`src/rtl/pyjamask96_host_if.sv`:
```
// Bridges a parallel block/key request to the byte-serial Pyjamask-96 core and returns the 96-bit result.
// Optional response watchdog: define PYJAMASK96_HOST_TIMEOUT_EN.
module pyjamask96_host_if #(
  parameter int unsigned TIMEOUT_CYCLES = 1024,
  parameter int unsigned CNT_W          = 11
) (
  input  logic         clk,
  input  logic         reset_n,
  input  logic         blk_valid,
  output logic         blk_ready,
  input  logic [95:0]  blk_data,
  input  logic [127:0] blk_key,
  output logic         core_load,
  output logic         core_start,
  output logic [7:0]   core_byte_in,
  output logic [7:0]   core_byte_key_in,
  input  logic         core_valid,
  input  logic [7:0]   core_byte_out,
  output logic         res_valid,
  input  logic         res_ready,
  output logic [95:0]  res_data,
  output logic         busy,
  output logic         timeout_err
);
  localparam int unsigned BLK_W     = 96;
  localparam int unsigned KEY_W     = 128;
  localparam int unsigned BYTE_W    = 8;
  localparam int unsigned CNT4_W    = 4;
  localparam int unsigned SEND_LAST = 15;
  localparam int unsigned RES_BYTES = 12;

  typedef enum logic [2:0] {
    S_IDLE, S_SEND, S_START, S_WAIT, S_COLLECT, S_RESULT
  } state_t;

  state_t              state, state_d;
  logic [BLK_W-1:0]    blk_sr, blk_sr_d;
  logic [KEY_W-1:0]    key_sr, key_sr_d;
  logic [BLK_W-1:0]    res_sr, res_sr_d;
  logic [CNT4_W-1:0]   send_cnt, send_cnt_d;
  logic [CNT4_W-1:0]   rx_cnt, rx_cnt_d;
  logic                tmo_d;

  logic                blk_ready_d, core_load_d, core_start_d;
  logic                res_valid_d, busy_d, timeout_err_d;
  logic [BYTE_W-1:0]   core_byte_in_d, core_byte_key_in_d;
  logic [BLK_W-1:0]    res_data_d;

`ifdef PYJAMASK96_HOST_TIMEOUT_EN
  logic [CNT_W-1:0] wdog, wdog_d;
  logic             wdog_exp;

  // Counts silent cycles while awaiting core bytes; restarts on every captured byte.
  always_comb begin
    wdog_d   = '0;
    wdog_exp = 1'b0;
    if ((state == S_WAIT || state == S_COLLECT) && !core_valid) begin
      wdog_d   = wdog + CNT_W'(1);
      wdog_exp = (wdog_d == CNT_W'(TIMEOUT_CYCLES));
    end
  end

  always_ff @(posedge clk or negedge reset_n) begin
    if (!reset_n) wdog <= '0;
    else          wdog <= wdog_d;
  end
`else
  logic wdog_exp;
  logic unused_cfg;
  assign wdog_exp   = 1'b0;
  assign unused_cfg = ^CNT_W'(TIMEOUT_CYCLES);
`endif

  // State and datapath register; outputs are registered from their next values.
  always_ff @(posedge clk or negedge reset_n) begin
    if (!reset_n) begin
      state            <= S_IDLE;
      blk_sr           <= '0;
      key_sr           <= '0;
      res_sr           <= '0;
      send_cnt         <= '0;
      rx_cnt           <= '0;
      blk_ready        <= 1'b0;
      core_load        <= 1'b0;
      core_start       <= 1'b0;
      core_byte_in     <= '0;
      core_byte_key_in <= '0;
      res_valid        <= 1'b0;
      res_data         <= '0;
      busy             <= 1'b0;
      timeout_err      <= 1'b0;
    end else begin
      state            <= state_d;
      blk_sr           <= blk_sr_d;
      key_sr           <= key_sr_d;
      res_sr           <= res_sr_d;
      send_cnt         <= send_cnt_d;
      rx_cnt           <= rx_cnt_d;
      blk_ready        <= blk_ready_d;
      core_load        <= core_load_d;
      core_start       <= core_start_d;
      core_byte_in     <= core_byte_in_d;
      core_byte_key_in <= core_byte_key_in_d;
      res_valid        <= res_valid_d;
      res_data         <= res_data_d;
      busy             <= busy_d;
      timeout_err      <= timeout_err_d;
    end
  end

  // Next-state and datapath update.
  always_comb begin
    state_d    = state;
    blk_sr_d   = blk_sr;
    key_sr_d   = key_sr;
    res_sr_d   = res_sr;
    send_cnt_d = send_cnt;
    rx_cnt_d   = rx_cnt;
    tmo_d      = 1'b0;
    case (state)
      S_IDLE: begin
        if (blk_valid && blk_ready) begin
          blk_sr_d   = blk_data;
          key_sr_d   = blk_key;
          send_cnt_d = '0;
          state_d    = S_SEND;
        end
      end
      S_SEND: begin
        blk_sr_d   = {blk_sr[BLK_W-BYTE_W-1:0], BYTE_W'(0)};
        key_sr_d   = {key_sr[KEY_W-BYTE_W-1:0], BYTE_W'(0)};
        send_cnt_d = send_cnt + CNT4_W'(1);
        if (send_cnt == CNT4_W'(SEND_LAST)) state_d = S_START;
      end
      S_START: state_d = S_WAIT;
      S_WAIT: begin
        if (core_valid) begin
          res_sr_d = {res_sr[BLK_W-BYTE_W-1:0], core_byte_out};
          rx_cnt_d = CNT4_W'(1);
          state_d  = S_COLLECT;
        end else if (wdog_exp) begin
          tmo_d   = 1'b1;
          state_d = S_IDLE;
        end
      end
      S_COLLECT: begin
        if (core_valid) begin
          res_sr_d = {res_sr[BLK_W-BYTE_W-1:0], core_byte_out};
          rx_cnt_d = rx_cnt + CNT4_W'(1);
          if (rx_cnt == CNT4_W'(RES_BYTES - 1)) state_d = S_RESULT;
        end else if (wdog_exp) begin
          tmo_d   = 1'b1;
          state_d = S_IDLE;
        end
      end
      S_RESULT: begin
        if (res_valid && res_ready) state_d = S_IDLE;
      end
      default: state_d = S_IDLE;
    endcase
  end

  // Output decode from the next state, so every output leaves a flop.
  always_comb begin
    blk_ready_d        = (state_d == S_IDLE);
    core_load_d        = (state_d == S_SEND) && (send_cnt_d == '0);
    core_start_d       = (state_d == S_START);
    core_byte_in_d     = '0;
    core_byte_key_in_d = '0;
    if (state_d == S_SEND) begin
      core_byte_in_d     = blk_sr_d[BLK_W-1 -: BYTE_W];
      core_byte_key_in_d = key_sr_d[KEY_W-1 -: BYTE_W];
    end
    res_valid_d   = (state_d == S_RESULT);
    res_data_d    = (state_d == S_RESULT) ? res_sr_d : '0;
    busy_d        = (state_d != S_IDLE);
    timeout_err_d = tmo_d;
  end

endmodule
```
`config.mk`:
```
export PLATFORM = ihp-sg13g2
export DESIGN_NAME = pyjamask96_host_if
export DESIGN_NICKNAME = d
export VERILOG_FILES = /design/src/rtl/pyjamask96_host_if.sv
export SDC_FILE = /design/constraint.sdc
export NUM_CORES = 1
export LEC_CHECK = 0
export ABC_CLOCK_PERIOD_IN_PS = 1800
export BUFFER_PORTS_ARGS = -buffer_cell sg13g2_buf_2
export CORE_UTILIZATION = 40
export CTS_BUF_LIST = sg13g2_buf_8
export DETAILED_ROUTE_END_ITERATION = 10
export GPL_TIMING_DRIVEN = 0
export PLACE_DENSITY_LB_ADDON = 0.12
export SETUP_SLACK_MARGIN = 0.15
export SYNTH_ARGS = -nofsm -noshare
export SYNTH_HDL_FRONTEND = slang
export SYNTH_SLANG_ARGS = --single-unit
```
`constraint.sdc`:
```
create_clock -name clk -period 1.8 [get_ports clk]
set_clock_uncertainty 0.1 [all_clocks]
set_input_delay 0.18 -clock clk [delete_from_list [all_inputs] [get_ports clk]]
set_output_delay 0.18 -clock clk [all_outputs]
set_load 0.01 [all_outputs]
```
==> results of run 1 <==
[state kept, by name, indices dropped and copies added, names as in the netlist]
register	flops
core_byte_in	8
res_valid	1
core_start	1
blk_sr	88
send_cnt	4
blk_ready	1
res_data	96
key_sr	120
core_load	1
res_sr	96
state	3
core_byte_key_in	8
rx_cnt	4
busy	1
[metrics by stage]
step | hold slack [ns] | utilization
finish | 0.0898 | 0.536
global route | 0.0821 | 0.536
CTS | 0.0669 | 0.535
detailed placement | 0.186 | 0.465
global placement | 0.182 | 0.449
floorplan | 0.177 | -
[worst max-delay path: cells and delay by family (launching register included)]
family / cells / cell delay (ns)
buffers and inverters: 6 / 0.63
flip-flops: 1 / 0.20
multiplexers: 1 / 0.18
AND/OR/NAND/NOR: 2 / 0.17
AO/OA/AOI/OAI: 1 / 0.14
[layout make-up]
type,instances,area share
Clock buffer,65,0.0369
Tie cell,1,0.000175
Multi-Input combinational cell,705,0.189
Timing Repair Buffer,757,0.202
Sequential cell,432,0.509
Buffer,112,0.0370
Inverter,196,0.0257
[what timing repair did]
item                                   in CTS  in global routing
pin swaps                                   1                  1
setup endpoints to repair                 198                215
setup buffers                               2                  2
hold buffers                              233                  0
gates resized for setup                    16                 30
endpoints found under the hold margin     242                  0
[cells in the final DEF (no fill, tap or decap), drive strengths merged]
cell	count
buf	701
dfrbpq	432
dlygate4sd3	233
o21ai	200
inv	196
a22oi	195
and2	117
mux2	96
a21o	34
nor3	18
a21oi	11
nand2	9
nor2b	5
nor2	4
and3	4
nand3	4
or3	2
nor4	1
xor2	1
nand3b	1
nand4	1
nand2b	1
xnor2	1
tielo	1
[cell families after synthesis]
kind of cell / Yosys count / share of synthesized area
and+or+nand+nor: 167 / 0.0484
muxes: 96 / 0.0571
xor gates and xnor gates: 2 / 0.000919
DFF: 432 / 0.670
other: 1 / 0.000230
buffers and inverters: 308 / 0.0822
AOI/OAI and AO/OA: 440 / 0.141
[Yosys cell counts (6+ instances only)]
cell type / count / area [sq um]
mux2_2: 35 / 699
mux2_1: 61 / 1110
nor3_1: 18 / 163
nand2_1: 9 / 65.3
a22oi_1: 195 / 2120
buf_4: 20 / 290
a21oi_1: 11 / 99.8
inv_1: 196 / 1070
buf_1: 8 / 58.1
buf_16: 6 / 272
a21o_1: 33 / 419
buf_2: 64 / 581
buf_8: 14 / 330
o21ai_1: 200 / 1810
dfrbpq_1: 432 / 21200
and2_1: 117 / 1060
[power by group]
part           total (W)  internal (W)  switching (W)
clock            0.00497       0.00266        0.00231
combinational    0.00675       0.00303        0.00372
sequential        0.0175        0.0166       0.000818
[worst max path at each step]
stage                  startpoint                endpoint  slack [ns]  cells after the start
2_1_floorplan  state[2]$_DFF_PN0_  res_data[66]$_DFF_PN0_        0.53                      9
3_3_place_gp              reset_n  res_data[91]$_DFF_PN0_       -4.21                      1
3_5_place_dp   state[2]$_DFF_PN0_  res_data[91]$_DFF_PN0_       -0.48                     11
4_1_cts        state[2]$_DFF_PN0_  res_data[60]$_DFF_PN0_        0.09                     10
5_1_grt        state[0]$_DFF_PN0_  key_sr[48]$_DFFE_PN0P_        0.15                      9
6_report       state[2]$_DFF_PN0_  res_data[64]$_DFF_PN0_        0.25                     10
[routing by layer]
metal / wire length, microns / part of all wire / up-vias
Metal5: 0 / 0 / -
Metal4: 1770 / 0.024 / 0
Metal3: 32900 / 0.44 / 229
Metal2: 40300 / 0.54 / 6314
Metal1: - / - / 6942
==> run_results.csv, run 1 <==
group,metric,value,unit
sta,final_hold_viol_count,0,
routing,firstDrtPassIters,4,
finish,seqCellArea,21200,sq um
power_and_ir_drop,p_total,0.0292,W
synth,syn_area_per_cell,21.9,sq um
status,status,"completed",
floorplanning,start_util,0.408,
worst_setup_path,path_cells,"buf_16 > nor2b_2 > buf_8 > a22oi_1 > buf_8 > buf_1 > buf_8 > buf_4 > mux2_1 > and2_1",
power_and_ir_drop,p_leak,2570,nW
synth,yosysSeqAreaShare,0.670,
clock_network,clock-sinks,432,
finish,drive_gt1_frac,0.263,
sta,drv_fanout,0,
clock_network,clk_pin_slew,0.04,ns
sta,grt_setup_unrepaired,"no",
sta,timing.fmax,643,MHz
global_route,grt_usage,0.0966,
clock_network,cts_root_buf,"buf_8",
clock_network,clk_path_buf_depth,3,
placed_design,place_congestion,0.560,
floorplanning,row_count,73,
worst_setup_path,critPathMaxFanout,8,
min_path,hold_path_end,"state[2]$_DFF_PN0_",
global_route,grt_max_degree,9,
worst_setup_path,critPathKind,"register to register",
worst_setup_path,cp-start-kind,"register",
worst_setup_path,slowest_stage,"dfrbpq_2",
worst_setup_path,critical_path_required,1.89,ns
clock_network,clk_latency,0.32,ns
worst_setup_path,max_stage_delay,0.20,ns
sta,min_period_over_period,0.864,
flow_run,cap_violations,0,
power_and_ir_drop,power_density,702,nW/um^2
routing,detail_route.wl_per_cell,33.1,microns
finish,finalNonFillerCells,2268,
placed_design,port_buffers,352,
floorplanning,core_region_area,77500,sq um
synth,ys_types,30,
synth,syn_inst,1446,
global_route,grt_busiest_layer,"Metal2",
floorplanning,die_x,316,microns
min_path,hp-class,"primary input to register",
global_route,grt-ovfl-total,0,
global_route,grt_use_metal2,0.240,
placed_design,post_dp_cell_area,36000,sq um
synth,synth_warnings,1,
sta,fin_ws,0.245,ns
synth,synthFlopType,"dfrbpq_1",
global_route,use_metal4,0.00200,
finish,final_area,41500,sq um
placed_design,hpwlAfterDp,57.1,mm
floorplanning,die_area,99900,sq um
routing,wl,75.0,mm
placed_design,dp.cells,1966,
global_route,grt_pass1_wl,111,mm
routing,viasPerCell,5.95,
synth,syn_nets,1683,
worst_setup_path,cp.arrival,1.65,ns
global_route,grt_pass1_vias,14654,
sta,fin_tns_setup,0,ns
sta,setup_viol,0,
sta,worst_pin_slew,0.320,ns
finish,n_antenna_cell,0,
clock_network,cts_buffers,63,
min_path,hold_start,"res_ready",
routing,first_iter_violations,731,
sta,finalMaxSlewViolations,0,
global_route,antenna_found_initial,0,
worst_setup_path,reg2reg_slack,0.25,ns
worst_setup_path,rr_worst_depth,10,
finish,multi_input_area,7830,sq um
routing,drtAntennaViolNets,0,
sta,maxSlewHeadroom,0.872,
floorplanning,io_pins,355,
floorplanning,dieHeight,316,microns
worst_setup_path,endpoint_kind,"register",
routing,num_vias,13485,
clock_network,cts_tree,"done",
min_path,whs_path_depth,4,
worst_setup_path,r2r_start,"state[2]$_DFF_PN0_",
finish,syn2layout_area_growth,31.5,%
floorplanning,tapCellCount,0,
finish,finalNetCount,2505,
placed_design,pre_cts_slack,-0.481,ns
synth,synth_area,31600,sq um
worst_setup_path,r2r-end,"res_data[64]$_DFF_PN0_",
power_and_ir_drop,ir_drop,12.6,mV
finish,n_fill_cell,4107,
synth,synth_seq_cells,432,
sta,post-route-min-period,1.55,ns
routing,drc,0,
clock_network,ctsHtreeMaxLevel,3,
worst_setup_path,cp_common_cell,"buf_8",
global_route,metal3_usage,0.153,
(Power assumes the default switching activity.)
==> run 2: changes to the inputs <==
CELL_PAD_IN_SITES_DETAIL_PLACEMENT = 1   (was unset)
CELL_PAD_IN_SITES_GLOBAL_PLACEMENT = 2   (was unset)
CORE_UTILIZATION = 39   (was 40)
==> run 2 against run 1 <==
- largest cell class unchanged
- first-iteration DRC count down 23%
- clock power up 0.8%
- register-to-register slack worse by 0.03 ns
- hold slack lost 0.0063 ns
==> run_results.csv, run 2 (synthesis gave the netlist of run 1 again) <==
group,metric,value,unit
flow_run,cap_violations,0,
routing,viasPerCell,5.86,
floorplanning,start_util,0.398,
sta,min_period_over_period,0.883,
finish,largest_reg_flops,120,
floorplanning,die_area,102000,sq um
routing,metal3WireLength,33.9,mm
clock_network,clk_latency,0.33,ns
clock_network,cts_buffers,63,
sta,grt_setup_unrepaired,"yes",
min_path,whs_path_depth,4,
worst_setup_path,reg2reg_slack,0.22,ns
worst_setup_path,r2r-end,"res_data[60]$_DFF_PN0_",
power_and_ir_drop,intPower,0.0223,W
routing,firstDrtPassIters,4,
worst_setup_path,cp.arrival,1.69,ns
power_and_ir_drop,ir_drop,13.4,mV
floorplanning,dieHeight,320,microns
power_and_ir_drop,p_seq_frac,0.594,
finish,n_fill_cell,4879,
global_route,grt-ovfl-total,0,
global_route,grt_max_degree,9,
clock_network,cts_root_buf,"buf_8",
routing,drt-metal2-wl,43.2,mm
finish,final_cell_mix,"456 x buf_2, 431 x dfrbpq_1, 233 x dlygate4sd3_1",
clock_network,cts_tree,"done",
status,status,"completed",
power_and_ir_drop,power_density,706,nW/um^2
routing,drtAntennaViolNets,0,
sta,worst_pin_slew,0.278,ns
min_path,hold_start,"res_ready",
power_and_ir_drop,p_comb_frac,0.235,
sta,final_hold_viol_count,0,
worst_setup_path,endpoint_kind,"register",
placed_design,hpwlAfterDp,59.9,mm
routing,first_iter_violations,560,
global_route,grt_pass1_wl,116,mm
clock_network,clk_path_buf_depth,3,
placed_design,post_dp_cell_area,36000,sq um
floorplanning,row_count,74,
sta,drv_fanout,0,
sta,post-route-min-period,1.59,ns
routing,detail_route.wl_per_cell,34.5,microns
power_and_ir_drop,p_clk_frac,0.171,
floorplanning,die_x,320,microns
finish,final_area,41600,sq um
worst_setup_path,r2r_start,"state[2]$_DFF_PN0_",
floorplanning,core_region_area,79500,sq um
sta,setup_viol,0,
power_and_ir_drop,p_leak,2510,nW
finish,regMostFlops,"key_sr",
global_route,antenna_found_initial,0,
clock_network,ctsHtreeMaxLevel,3,
worst_setup_path,rr_worst_depth,10,
finish,reg_top3,"key_sr (120), res_data (96), res_sr (96)",
finish,seqCellArea,21200,sq um
sta,timing.fmax,629,MHz
clock_network,clk_pin_slew,0.03,ns
power_and_ir_drop,p_switching,0.00700,W
floorplanning,tapCellCount,0,
placed_design,dp.cells,1967,
worst_setup_path,critPathKind,"primary input to register",
finish,drive_gt1_frac,0.267,
finish,syn2layout_area_growth,31.6,%
routing,metal4_length,1.13,mm
worst_setup_path,slowest_stage,"dlygate4sd3_1",
worst_setup_path,critPathMaxFanout,8,
global_route,grt_pass1_vias,15082,
finish,finalNetCount,2507,
finish,multi_input_area,7850,sq um
min_path,hp-class,"primary input to register",
power_and_ir_drop,switching_share,0.239,
global_route,grt_usage,0.0992,
worst_setup_path,startpoint,"core_valid",
worst_setup_path,critical_path_required,1.90,ns
min_path,hold_path_end,"state[2]$_DFF_PN0_",
floorplanning,io_pins,355,
routing,drc,0,
placed_design,port_buffers,352,
worst_setup_path,max_stage_delay,0.39,ns
worst_setup_path,path_cells,"dlygate4sd3_1 > buf_4 > and2_1 > a22oi_1 > buf_8 > buf_1 > buf_8 > buf_1 > mux2_1 > and2_1",
power_and_ir_drop,p_total,0.0293,W
sta,finalMaxSlewViolations,0,
routing,wl,78.2,mm
worst_setup_path,cp-start-kind,"primary input",
finish,final_common_cell,"buf_2",
clock_network,clock-sinks,432,
placed_design,place_congestion,0.536,
sta,maxSlewHeadroom,0.889,
sta,fin_tns_setup,0,ns
finish,n_antenna_cell,0,
routing,num_vias,13312,
finish,finalNonFillerCells,2270,
run 2: cell types whose count changed in the layout (fill, tap and decap cells not counted), sizes merged:
cell,change
buf,+2
run 2: repair_timing:
item	4_1_cts	5_1_grt
endpoints found under the hold margin	236	0
setup buffers	1	4
hold buffers	233	0
gates resized for setup	26	28
pin swaps	0	1
endpoints found under the setup margin	217	223
gates cloned	0	0
run 2: routing by layer:
| metal | vias up | track usage | share of wire |
|---|---|---|---|
| Metal1 | 6951 | - | - |
| Metal3 | 122 | 0.152 | 0.43 |
| Metal4 | 0 | 0 | 0.014 |
| Metal5 | - | 0 | 0 |
| Metal2 | 6239 | 0.255 | 0.55 |
run 2: worst max path at each step:
stage / endpoint / slack, ns / depth (start not counted)
2_1_floorplan: res_data[66]$_DFF_PN0_ / 0.53 / 9
3_3_place_gp: blk_sr[51]$_DFFE_PN0P_ / -4.22 / 1
3_5_place_dp: res_data[91]$_DFF_PN0_ / -0.42 / 11
4_1_cts: res_data[92]$_DFF_PN0_ / 0.15 / 11
5_1_grt: res_data[60]$_DFF_PN0_ / 0.12 / 10
6_report: res_data[60]$_DFF_PN0_ / 0.21 / 10
run 2: critical path: cells and delay by family:
family,cells,cell delay (ns)
AOI/OAI and AO/OA,1,0.13
muxes,1,0.22
and+or+nand+nor,2,0.17
buffers and inverters,6,0.99
run 2: power groups by stage:
stage	combinational, W	clock (W)	sequential (W)
after floorplan	0.00401	0	0.0173
after global placement	0.00576	0	0.0178
after detailed placement	0.00645	0	0.0176
after CTS	0.00686	0.00507	0.0175
after global routing	0.00769	0.00542	0.0176
final	0.00690	0.00501	0.0174
run 2: layout make-up:
cell class	instances	share of cell area
Tie cell	1	0.000175
Clock buffer	65	0.0369
Inverter	196	0.0257
Timing Repair Buffer	759	0.203
Buffer	112	0.0370
Multi-Input combinational cell	705	0.189
Sequential cell	432	0.509
run 2: through the flow:
| step | hold WS, ns | setup slack [ns] | util |
|---|---|---|---|
| after detailed placement | 0.186 | -0.420 | 0.453 |
| after global placement | 0.185 | -4.22 | 0.438 |
| after CTS | 0.0473 | 0.145 | 0.522 |
| after floorplan | 0.177 | 0.529 | - |
| final | 0.0835 | 0.210 | 0.523 |
| after global routing | 0.0554 | 0.123 | 0.523 |
==> run 3: changes to the inputs <==
PLACE_DENSITY = 0.8   (was unset)
PLACE_DENSITY_LB_ADDON = unset   (was 0.12)
==> run 3 against run 2 <==
- register-to-register slack worse by 0.02 ns
- hold slack better by 0.022 ns
- cell area about the same
- highest routed layer unchanged
- non-clock buffer count unchanged
- critical endpoint is now res_data[56]$_DFF_PN0_
==> run_results.csv, run 3 (synthesis gave the netlist of run 1 again) <==
group,metric,value,unit
status,status,"completed",
power_and_ir_drop,p_clk_frac,0.172,
power_and_ir_drop,power_density,710,nW/um^2
clock_network,cts_root_buf,"buf_8",
worst_setup_path,rr_worst_depth,10,
global_route,grt_usage,0.104,
finish,largest_reg_flops,120,
routing,viasPerCell,6.08,
finish,reg_top3,"key_sr (120), res_data (96), res_sr (96)",
floorplanning,core_region_area,79500,sq um
min_path,hp-class,"primary input to register",
min_path,whs_path_depth,4,
floorplanning,die_x,320,microns
power_and_ir_drop,intPower,0.0224,W
global_route,antenna_found_initial,0,
clock_network,clk_latency,0.32,ns
worst_setup_path,reg2reg_slack,0.20,ns
routing,drc,0,
routing,drt-metal2-wl,45.4,mm
placed_design,port_buffers,352,
clock_network,clk_pin_slew,0.03,ns
routing,detail_route.wl_per_cell,36.2,microns
clock_network,cts_tree,"done",
floorplanning,dieHeight,320,microns
routing,num_vias,13817,
sta,grt_setup_unrepaired,"yes",
worst_setup_path,critPathTopFamily,"buffers and inverters",
finish,n_fill_cell,4887,
worst_setup_path,critPathMaxFanout,8,
finish,n_antenna_cell,0,
worst_setup_path,r2r_start,"state[2]$_DFF_PN0_",
sta,finalMaxSlewViolations,0,
floorplanning,tapCellCount,0,
worst_setup_path,slowest_stage,"dlygate4sd3_1",
placed_design,post_dp_cell_area,36000,sq um
finish,syn2layout_area_growth,31.7,%
routing,wl,82.4,mm
sta,maxSlewHeadroom,0.883,
floorplanning,die_area,102000,sq um
worst_setup_path,critical_path_required,1.90,ns
sta,fin_tns_setup,0,ns
clock_network,clk_path_buf_depth,3,
power_and_ir_drop,ir_drop,12.0,mV
finish,final_cell_mix,"443 x buf_2, 431 x dfrbpq_1, 233 x dlygate4sd3_1",
finish,regMostFlops,"key_sr",
sta,setup_viol,0,
sta,min_period_over_period,0.887,
power_and_ir_drop,p_switching,0.00716,W
routing,metal3WireLength,34.7,mm
global_route,grt-ovfl-total,0,
worst_setup_path,path_cells,"dlygate4sd3_1 > buf_4 > and2_1 > a22oi_1 > buf_8 > buf_1 > buf_8 > buf_1 > mux2_1 > and2_1",
finish,utilization,0.524,
routing,firstDrtPassIters,4,
sta,timing.fmax,626,MHz
routing,first_iter_violations,758,
worst_setup_path,startpoint,"core_valid",
finish,finalNetCount,2508,
floorplanning,row_count,74,
min_path,hold_start,"res_ready",
placed_design,hpwlAfterDp,60.7,mm
global_route,grt_max_degree,9,
finish,final_common_cell,"buf_2",
worst_setup_path,r2r-end,"res_data[56]$_DFF_PN0_",
placed_design,place_congestion,0.530,
power_and_ir_drop,p_comb_frac,0.236,
sta,hold_ws,0.106,ns
sta,post-route-min-period,1.60,ns
sta,final_hold_viol_count,0,
worst_setup_path,max_stage_delay,0.39,ns
clock_network,ctsHtreeMaxLevel,3,
power_and_ir_drop,switching_share,0.242,
finish,final_area,41600,sq um
sta,worst_pin_slew,0.292,ns
clock_network,cts_buffers,64,
floorplanning,io_pins,355,
routing,drtAntennaViolNets,0,
global_route,grt_pass1_vias,15150,
power_and_ir_drop,p_leak,2500,nW
floorplanning,start_util,0.398,
worst_setup_path,critPathKind,"primary input to register",
worst_setup_path,cp.arrival,1.69,ns
worst_setup_path,cp-start-kind,"primary input",
sta,drv_fanout,0,
flow_run,cap_violations,0,
worst_setup_path,path_buf_inv,6,
finish,drive_gt1_frac,0.265,
routing,metal4_length,2.33,mm
power_and_ir_drop,p_seq_frac,0.591,
worst_setup_path,endpoint_kind,"register",
clock_network,clock-sinks,432,
global_route,grt_pass1_wl,121,mm
min_path,hold_path_end,"state[2]$_DFF_PN0_",
run 3: changes by cell type in the layout (fill, tap and decap cells not counted):
cell    previous run  this run
buf_16             7         6
buf_8             82        84
inv_1            196       197
buf_2            456       443
buf_4             21        26
buf_1            137       145
inv_2              0         2
run 3: worst reg2reg max path, delay by kind of cell (launching register included):
family / cells / stage delay [ns]
simple gates: 2 / 0.16
mux: 1 / 0.22
buf+inv: 6 / 0.67
flops: 1 / 0.20
compound gates: 1 / 0.12
run 3: metal layers:
| metal | share of wire | track usage | vias up |
|---|---|---|---|
| Metal1 | - | - | 6969 |
| Metal2 | 0.55 | 0.266 | 6592 |
| Metal3 | 0.42 | 0.156 | 256 |
| Metal4 | 0.028 | 0.00458 | 0 |
| Metal5 | 0 | 0 | - |
run 3: power groups by stage:
stage	sequential [W]	clock, W	combinational [W]
floorplan	0.0173	0	0.00401
global placement	0.0178	0	0.00571
detailed placement	0.0176	0	0.00642
CTS	0.0175	0.00514	0.00684
global route	0.0177	0.00551	0.00773
finish	0.0175	0.00509	0.00698
run 3: worst max-delay path by stage:
| stage | to | slack [ns] | cells after the start |
|---|---|---|---|
| floorplan | res_data[66]$_DFF_PN0_ | 0.53 | 9 |
| global placement | blk_sr[71]$_DFFE_PN0P_ | -4.06 | 1 |
| detailed placement | res_data[91]$_DFF_PN0_ | -0.37 | 11 |
| global route | res_data[56]$_DFF_PN0_ | 0.10 | 10 |
| finish | res_data[56]$_DFF_PN0_ | 0.20 | 10 |
| CTS | res_data[90]$_DFF_PN0_ | 0.15 | 11 |
run 3: metrics by stage:
stage	cells	worst slack, ns	power (W)
CTS	2268	0.150	0.0295
global placement	1798	-4.06	0.0235
floorplan	1446	0.529	0.0213
global route	2274	0.101	0.0309
detailed placement	1966	-0.367	0.0240
finish	2274	0.203	0.0295
run 3: layout make-up:
cell class | count | area, sq um | share of cell area
multi-input combinational | 705 | 7850 | 0.189
tie | 1 | 7.26 | 0.000174
inverter | 196 | 1070 | 0.0256
clock inverter | 3 | 20.0 | 0.000480
buffer | 112 | 1550 | 0.0371
timing repair buffer | 759 | 8400 | 0.202
clock buffer | 66 | 1560 | 0.0374
sequential | 432 | 21200 | 0.509
run 3: repair_timing:
item / in CTS / in global routing
hold buffers: 233 / 0
endpoints found under the hold margin: 239 / 0
pin swaps: 1 / 2
resized for setup: 26 / 24
setup buffers: 0 / 6
setup endpoints to repair: 233 / 201
